==> src/rtl/phase_sequencer.sv <==
// phase_sequencer: execution-phase generator and run/halt/step control for the multicycle core
module phase_sequencer #(
    parameter int         NUM_PHASES = 5,
    parameter int         CNT_W      = 16,
    parameter logic [3:0] HLT_CODE   = 4'b1111
) (
    input  logic             clk,
    input  logic             rst,
    input  logic             run_req,
    input  logic             step_mode,
    input  logic [15:0]      instruction,
    output logic [2:0]       phase,
    output logic             running,
    output logic             halted,
    output logic             phase_last,
    output logic [CNT_W-1:0] instr_count
);
    localparam logic [2:0] LAST = 3'(NUM_PHASES);
    typedef enum logic [1:0] {IDLE, RUN, HALT} state_t;
    state_t state;
    logic   is_hlt;
    logic   unused_instr;
    assign is_hlt       = instruction[15:14] == 2'b11 && instruction[7:4] == HLT_CODE;
    assign unused_instr = ^{instruction[13:8], instruction[3:0]};
    always_ff @(posedge clk) begin
        if (rst) begin
            state       <= IDLE;
            phase       <= 3'd0;
            running     <= 1'b0;
            halted      <= 1'b0;
            phase_last  <= 1'b0;
            instr_count <= '0;
        end else begin
            case (state)
                RUN: if (phase == 3'd2 && is_hlt) begin
                    state      <= HALT;
                    phase      <= 3'd0;
                    running    <= 1'b0;
                    halted     <= 1'b1;
                    phase_last <= 1'b0;
                end else if (phase == LAST) begin
                    // step_mode only matters at the instruction boundary
                    instr_count <= instr_count + CNT_W'(1);
                    state       <= step_mode ? IDLE : RUN;
                    phase       <= step_mode ? 3'd0 : 3'd1;
                    running     <= !step_mode;
                    phase_last  <= 1'b0;
                end else begin
                    phase      <= phase + 3'd1;
                    phase_last <= phase + 3'd1 == LAST;
                end
                default: if (run_req) begin
                    state      <= RUN;
                    phase      <= 3'd1;
                    running    <= 1'b1;
                    halted     <= 1'b0;
                    phase_last <= 1'b0;
                end
            endcase
        end
    end
endmodule

==> config.mk <==
export PLATFORM = ihp-sg13g2
export DESIGN_NAME = phase_sequencer
export DESIGN_NICKNAME = d
export VERILOG_FILES = /design/src/rtl/phase_sequencer.sv
export SDC_FILE = /design/constraint.sdc
export NUM_CORES = 1
export LEC_CHECK = 0
export BUFFER_PORTS_ARGS = -buffer_cell sg13g2_buf_2
export CORE_ASPECT_RATIO = 0.8
export CORE_MARGIN = 22
export CORE_UTILIZATION = 46
export CTS_CLUSTER_DIAMETER = 50
export DETAILED_ROUTE_END_ITERATION = 6
export MAX_ROUTING_LAYER = Metal4
export PLACE_DENSITY = 0.72
export SYNTH_ARGS = -nofsm -noshare
export SYNTH_HDL_FRONTEND = slang
export SYNTH_SLANG_ARGS = --single-unit
==> constraint.sdc <==
create_clock -name clk -period 1 [get_ports clk]
set_input_delay 0.05 -clock clk [delete_from_list [all_inputs] [get_ports clk]]
set_output_delay 0.05 -clock clk [all_outputs]
set_load 0.01 [all_outputs]
==> results.md, run 1 <==
- Final weighted congestion in routability-driven placement: ~0.62
- Mux contribution to synthesized area: less than 1%
- Source of the worst hold timing path: rst
- Effective utilization at floorplan: 47.3%
- Number of buffers inserted for hold repair after clock tree synthesis: 0
- Average detailed-routed wire length per instance: 21.5 µm
- Arr. time, crit path: 1.16 ns
- Post-Synthesis Mean Instance Area: 16.8 µm²
- GRT Resource Usage Total: 7.33%
- Failing checks: negative setup slack
- IR drop worst, VDD: 5240 µV
- Fraction of the mapped netlist area in compound gates: 9.52%
- Crit share post-route: 109%
- Synthesis-to-layout area growth: 40.0%
- Site Rows: 16
- Final Power: 1760 µW
- Endpoint of the worst-slack reg-to-reg timing path: instr_count[11]
- Cell family with most CP delay: simple AND/OR/NAND/NOR gates
- Worst reg-to-reg setup slack: -0.09 ns
- Maximum count of clock buffers along a single path: 2
- Post-route ant nets: 0
- Count of different cell masters after synthesis: 24
- Dominant cell type by area after synthesis: sg13g2_dfrbpq_1
- Slowest Stage Delay on Critical Path: about 0.31 ns
- Die Width: between 100 and 150 µm
- Number of buffers and inverters on the critical path: 1
- Area of the placeable core: 4670 µm²
- Total leakage power: 0.115 µW
- Worst-path clk slew: 0.04 ns
- HPWL reported at the end of detailed placement: ~3700 µm
- Number of cells on the worst reg-to-reg path: 5
- Pwr Density: 569 nW/µm²
- Final number of hold-violating endpoints: 0
- CTS tree: done
- Clock insertion delay at the later pin of the skew report: 0.19 ns
- Vertical die dimension: 106 µm
- Number of H-tree levels: 2
- DRC violations left: 0
- Post-Route Skew: approximately 0.0011 ns
- Global-route congestion overflow total: 0
- Total count of max-transition violations in the final report: 0
- Number of filler instances in the final layout: 228
- Number of global-route vias before repair: 1,204
- Sum of negative setup slack: -0.507 ns
- PnR worst setup slack: -0.0883 ns
- Slew at the pin with the worst max-slew slack: ~0.17 ns
- Number of antenna violations at the first check in global routing: 0
- Taps Inserted: 0
- Area of all sequential standard cells: 1140 µm²
- RSZ-0062 raised after global routing: true
- Top-count cell post-synth: sg13g2_dfrbpq_1
- Vias: 1,178
- CTS Buf Count: 5
- Simple-gate share of the synthesized area: 28.8%
- Maximum number of pins on one net before global-route repair: 9
- # port buffers: 31
- Root cell of the clock tree: sg13g2_buf_4
- Cell types with the largest area share after synthesis: sg13g2_dfrbpq_1, sg13g2_nor2_1, sg13g2_xnor2_1
- Number of iterations in the first detailed-routing pass: 4
- Mapped Area: 2210 µm²
- Critical-path top delay cell: sg13g2_or4_1
- Parity-gate share of the synthesized area counting xor and xnor cells: 5.25%
- Worst R2R Start: instr_count[6]
- Largest family of logic cells by synthesized area: simple AND/OR/NAND/NOR gates
- Main flop type after synthesis: sg13g2_dfrbpq_1
- Gate Count Post-Synth: 132
- Minimum clock period after layout: 1.09 ns
- Worst hold margin: about 0.021 ns
- Post-Place Setup Slack: -0.101 ns
- Post-DR vias/cell: 5.35
- Setup-violating endpoint count in the final report: 8
- Sequential-to-total area share from yosys stat: around 50%
- Worst min-delay path endpoint: instr_count[12]
- Hold path cells: 2
- First-pass GRT wire length: 7420 µm
- Status: finished with violations
- Category of the critical setup timing path: reg2reg
- Diodes inserted: 0
- Total Nets Final: roughly 240
- #FFs+latches synth: 23
- Leading cell types by count after synthesis: sg13g2_dfrbpq_1, sg13g2_nor2_1, sg13g2_a21oi_1, sg13g2_o21ai_1, sg13g2_xnor2_1
- Data required time of the critical path: 1.07 ns
- Max Fanout on Critical Path: 7
- DRT Wirelength: about 4700 µm
- Setup crit end kind: flop
- Maximum frequency from static timing analysis: 919 MHz
- # clock sinks: 23
- Pins over their fanout limit: 0
- Final Util: between 60% and 70%
- Classification of the worst-slack hold path: in2reg
- Multi-input gate area in the final layout: 1080 µm²
- Initial drt markers: 54
- Worst slew margin relative to its limit: 93.3%
- Number of warnings printed during yosys synthesis: 1
- Ratio of cells with drive above 1 in the final layout: 30.5%
- Top Ports: 42
- Max-Cap Viols: 0
- Share of Yosys cell area claimed by the top area cell type: 50.9%
- Cells along the critical path: nand4_1 > or4_1 > buf_8 > or3_1 > a21oi_2
- Crit start category: flop
- Floorplan die area: around 13,000 µm²
flip-flops by register name, indices dropped and copies added (netlist names):
| name | count |
|---|---|
| instr_count | 16 |
| phase | 3 |
| state | 2 |
| halted | 1 |
| phase_last | 1 |
routing by layer:
layer   vias up  wire length, µm  global-route usage (%)  share of wire (%)
Metal3       24             1920                    7.57                 41
Metal1      639                -                       -                  -
Metal2      515             2600                    14.3                 55
Metal4        0              202                       0                4.3
Metal5        -                0                       -                  0
cells by family (layout without fill, tap and decap cells):
group                     Yosys count  in the layout
muxes                               1              1
AOI/OAI and AO/OA                  22             22
other                               1             23
xor gates and xnor gates            8              8
buffers and inverters              13             79
DFF                                23             23
and+or+nand+nor                    64             64
worst max path at each step:
stage                              start  slack [ns]               to  cells after the start
after floorplan                 phase[0]       -0.06  instr_count[11]                      6
after global placement          state[1]       -0.06  instr_count[10]                      5
after detailed placement        state[1]       -0.10   instr_count[8]                      5
after CTS                       state[1]       -0.05  instr_count[12]                      5
after global routing      instr_count[6]       -0.13  instr_count[11]                      5
final                     instr_count[6]       -0.09  instr_count[11]                      5
final cells by class:
class | count | share of cell area (%)
Multi-Input combinational cell | 95 | 35.0
Sequential cell | 23 | 36.7
Tie cell | 23 | 5.39
Inverter | 7 | 1.23
Clock inverter | 1 | 0.176
Timing Repair Buffer | 64 | 18.7
Clock buffer | 7 | 2.81
power by group:
| group | switching [µW] | internal, µW |
|---|---|---|
| registers | 3.33 | 1250 |
| logic | 57.8 | 39.4 |
| clock network | 197 | 210 |
what timing repair did:
action | in CTS | in global routing
gates resized for setup | 3 | 21
pin swaps | 6 | 17
setup endpoints to repair | 13 | 20
setup buffers | 2 | 4
stage by stage:
| step | instance area (µm²) | std cells |
|---|---|---|
| detailed placement | 2830 | 208 |
| global route | 3100 | 220 |
| global placement | 2830 | 208 |
| CTS | 2960 | 218 |
| finish | 3100 | 220 |
| floorplan | 2380 | 154 |
placed cells by master (no fill, tap or decap):
master            n
sg13g2_a21oi_1    7
sg13g2_a21oi_2    3
sg13g2_a221oi_1   2
sg13g2_and3_1     1
sg13g2_and4_1     2
sg13g2_buf_1     25
sg13g2_buf_2     37
sg13g2_buf_4      7
sg13g2_buf_8      2
sg13g2_dfrbpq_1  18
sg13g2_dfrbpq_2   5
sg13g2_inv_1      8
sg13g2_mux2_1     1
sg13g2_nand2_1    5
sg13g2_nand2b_1   2
sg13g2_nand2b_2   1
sg13g2_nand3_1    7
sg13g2_nand3b_1   6
sg13g2_nand4_1    3
sg13g2_nor2_1    14
sg13g2_nor2_2     2
sg13g2_nor2b_1    1
sg13g2_nor2b_2    1
sg13g2_nor3_1     1
sg13g2_nor3_2     5
sg13g2_nor4_1     1
sg13g2_nor4_2     4
sg13g2_o21ai_1   10
sg13g2_or3_1      6
sg13g2_or4_1      2
sg13g2_tiehi     23
sg13g2_xnor2_1    8
Power figures use the tool's default switching activity.
==> inputs of run 2 (changes only) <==
--- a/config.mk
+++ b/config.mk
@@ -11,6 +11,7 @@
 export CORE_UTILIZATION = 46
 export CTS_CLUSTER_DIAMETER = 50
 export DETAILED_ROUTE_END_ITERATION = 6
+export GPL_TIMING_DRIVEN = 0
 export MAX_ROUTING_LAYER = Metal4
 export PLACE_DENSITY = 0.72
 export SYNTH_ARGS = -nofsm -noshare
==> results.md, run 2 (synthesis gave the netlist of run 1 again) <==
- Status: finished with violations
- Failing checks: negative setup slack
- Average detailed-routed wire length per instance: 21.3 µm (-0.76%)
- Worst slew margin relative to its limit: 91.0% (-2.3 points)
- Max-Cap Viols: 0 (unchanged)
- Floorplan die area: 12,900 µm² (unchanged)
- Die Width: 122 µm (unchanged)
- Biggest regs: instr_count: 16 flops, phase: 3 flops, state: 2 flops
- Internal power of the cells: 1500 µW (about the same)
- Max Fanout on Critical Path: 8 (+1)
- Crit start category: flop
- RSZ-0062 raised after global routing: true
- PnR worst setup slack: -0.168 ns (-0.0802 ns)
- Post-Route Skew: 0.00573 ns (+0.00458 ns)
- DRT Wirelength: 4810 µm (+1.9%)
- Critical path destination: instr_count[12]
- CTS tree: done
- Power share of the combinational group: 5.5% (about the same)
- HPWL reported at the end of detailed placement: 3530 µm (-5.7%)
- Category of the critical setup timing path: reg2reg
- Maximum frequency from static timing analysis: 856 MHz (-6.9%)
- Clock power frac: 23.1% (about the same)
- Area of the placeable core: 4670 µm² (unchanged)
- Number of flip-flops in the largest register: 16 (unchanged)
- Worst reg-to-reg setup slack: -0.17 ns (-0.08 ns)
- Total Nets Final: 245 (+2.5%)
- Slew at the pin with the worst max-slew slack: 0.225 ns (+0.0585 ns)
- Data required time of the critical path: 1.06 ns (about the same)
- Number of antenna violations at the first check in global routing: 0 (unchanged)
- Maximum number of pins on one net before global-route repair: 9 (unchanged)
- Post-DR vias/cell: 5.37 (+0.24%)
- Worst R2R Start: instr_count[6]
- # clock sinks: 23 (unchanged)
- First-pass GRT wire length: 7230 µm (-2.6%)
- Setup-violating endpoint count in the final report: 9 (+1)
- Final number of hold-violating endpoints: 0 (unchanged)
- Minimum clock period after layout: 1.17 ns (+0.0802 ns)
- Sw frac: 14.7% (+0.077 points)
- Synthesis-to-layout area growth: 43.6%
- Global-route congestion overflow total: 0 (unchanged)
- Classification of the worst-slack hold path: in2reg
- DRC violations left: 0 (unchanged)
- GRT Resource Usage Total: 7.09% (-0.24 points)
- # port buffers: 30 (-3.2%)
- Switching power: 260 µW (+0.69%)
- Sum of negative setup slack: -1.17 ns (-0.659 ns)
- CTS Buf Count: 5 (unchanged)
- Pins over their fanout limit: 0 (unchanged)
- Root cell of the clock tree: sg13g2_buf_4
- Taps Inserted: 0 (unchanged)
- Crit share post-route: 117% (+8.0 points)
- Power share of the sequential group: 71.4% (about the same)
- Total count of max-transition violations in the final report: 0 (unchanged)
- Ratio of cells with drive above 1 in the final layout: 30.5% (+0.076 points)
- Number of global-route vias before repair: 1,146 (-4.8%)
- Final Util: 68.0% (+1.7 points)
- Largest register by flop count: instr_count
- Arr. time, crit path: 1.23 ns (+0.07 ns)
- Leading cell type in the layout, fill and taps excluded: sg13g2_buf_2
- Hold path cells: 2 (unchanged)
- Maximum count of clock buffers along a single path: 2 (unchanged)
- Total leakage power: 0.105 µW (-8.5%)
- Vias: 1,213 (+3.0%)
- Pwr Density: 555 nW/µm² (-2.4%)
- Setup crit end kind: flop
- Origin of the worst setup path: instr_count[6]
- Number of iterations in the first detailed-routing pass: 4 (unchanged)
- Most used cells in the layout excluding fill and tap cells: sg13g2_buf_2, sg13g2_buf_1, sg13g2_tiehi
- IR drop worst, VDD: 5740 µV (+9.6%)
- Final weighted congestion in routability-driven placement: 0.618 (-0.58%)
- Post-route ant nets: 0 (unchanged)
- Number of H-tree levels: 2 (unchanged)
- Endpoint of the worst-slack reg-to-reg timing path: instr_count[12]
- Top Ports: 42 (unchanged)
- Worst-path clk slew: 0.05 ns (about the same)
- Number of cells on the worst reg-to-reg path: 6 (+1)
- Site Rows: 16 (unchanged)
- Vertical die dimension: 106 µm (unchanged)
- Clock insertion delay at the later pin of the skew report: 0.19 ns (about the same)
- Effective utilization at floorplan: 47.3% (unchanged)
- Diodes inserted: 0 (unchanged)
- Initial drt markers: 46 (-15%)
==> run 2: cell types whose count changed in the layout (fill, tap and decap cells not counted), sizes merged <==
cell,change
buf,+6
==> run 2: how the worst min path moves through the flow <==
| stage | start | endpoint |
|---|---|---|
| after floorplan | run_req | halted |
| after global placement | run_req | halted |
| after detailed placement | run_req | halted |
| after CTS | run_req | halted |
| after global routing | run_req | halted |
| final | run_req | halted |
==> run 2: area by class of cell <==
| cell class | count | area, µm² |
|---|---|---|
| clock inverter | 1 | 5.44 |
| fill | 255 | 1500 |
| tie | 23 | 167 |
| timing repair buffer | 64 | 611 |
| sequential | 23 | 1150 |
| multi-input combinational | 95 | 1050 |
| buffer | 6 | 68.9 |
| clock buffer | 7 | 87.1 |
| inverter | 7 | 38.1 |
==> run 2: power groups by stage <==
stage	clock [µW]	sequential [µW]	combinational (µW)
after floorplan	0	1280	40.2
after global placement	0	1280	67.8
after detailed placement	0	1270	79.0
after CTS	418	1260	88.9
after global routing	453	1260	108
final	407	1260	96.8
==> run 2: metal layers <==
metal | wire length, µm | vias to the layer above | GRT usage, %
Metal5 | 0 | - | -
Metal2 | 2760 | 537 | 13.6
Metal4 | 111 | 0 | 0
Metal3 | 1950 | 25 | 7.52
Metal1 | - | 651 | -
==> run 2: worst max-delay path, stage by stage, from the launching register on <==
cell             delay, ns
sg13g2_dfrbpq_2       0.20
sg13g2_nand4_1        0.18
sg13g2_or4_1          0.28
sg13g2_buf_8          0.10
sg13g2_buf_16         0.07
sg13g2_or3_1          0.14
sg13g2_a21oi_1        0.07
==> run 2: stage by stage <==
stage	hold slack [ns]	instances	cell area [µm²]	power [µW]	worst slack, ns
final	0.0606	226	3180	1760	-0.168
after global routing	0.0600	226	3180	1820	-0.227
after CTS	0.0522	205	2970	1760	-0.169
after detailed placement	0.251	190	2690	1350	-0.411
after global placement	0.253	184	2650	1350	-0.140
after floorplan	0.136	154	2380	1320	-0.0636
==> run 2: repair_timing <==
item,4_1_cts,5_1_grt
setup buffers,7,22
resized for setup,21,18
endpoints found under the setup margin,17,19
hold buffers,0,0
pin swaps,11,15
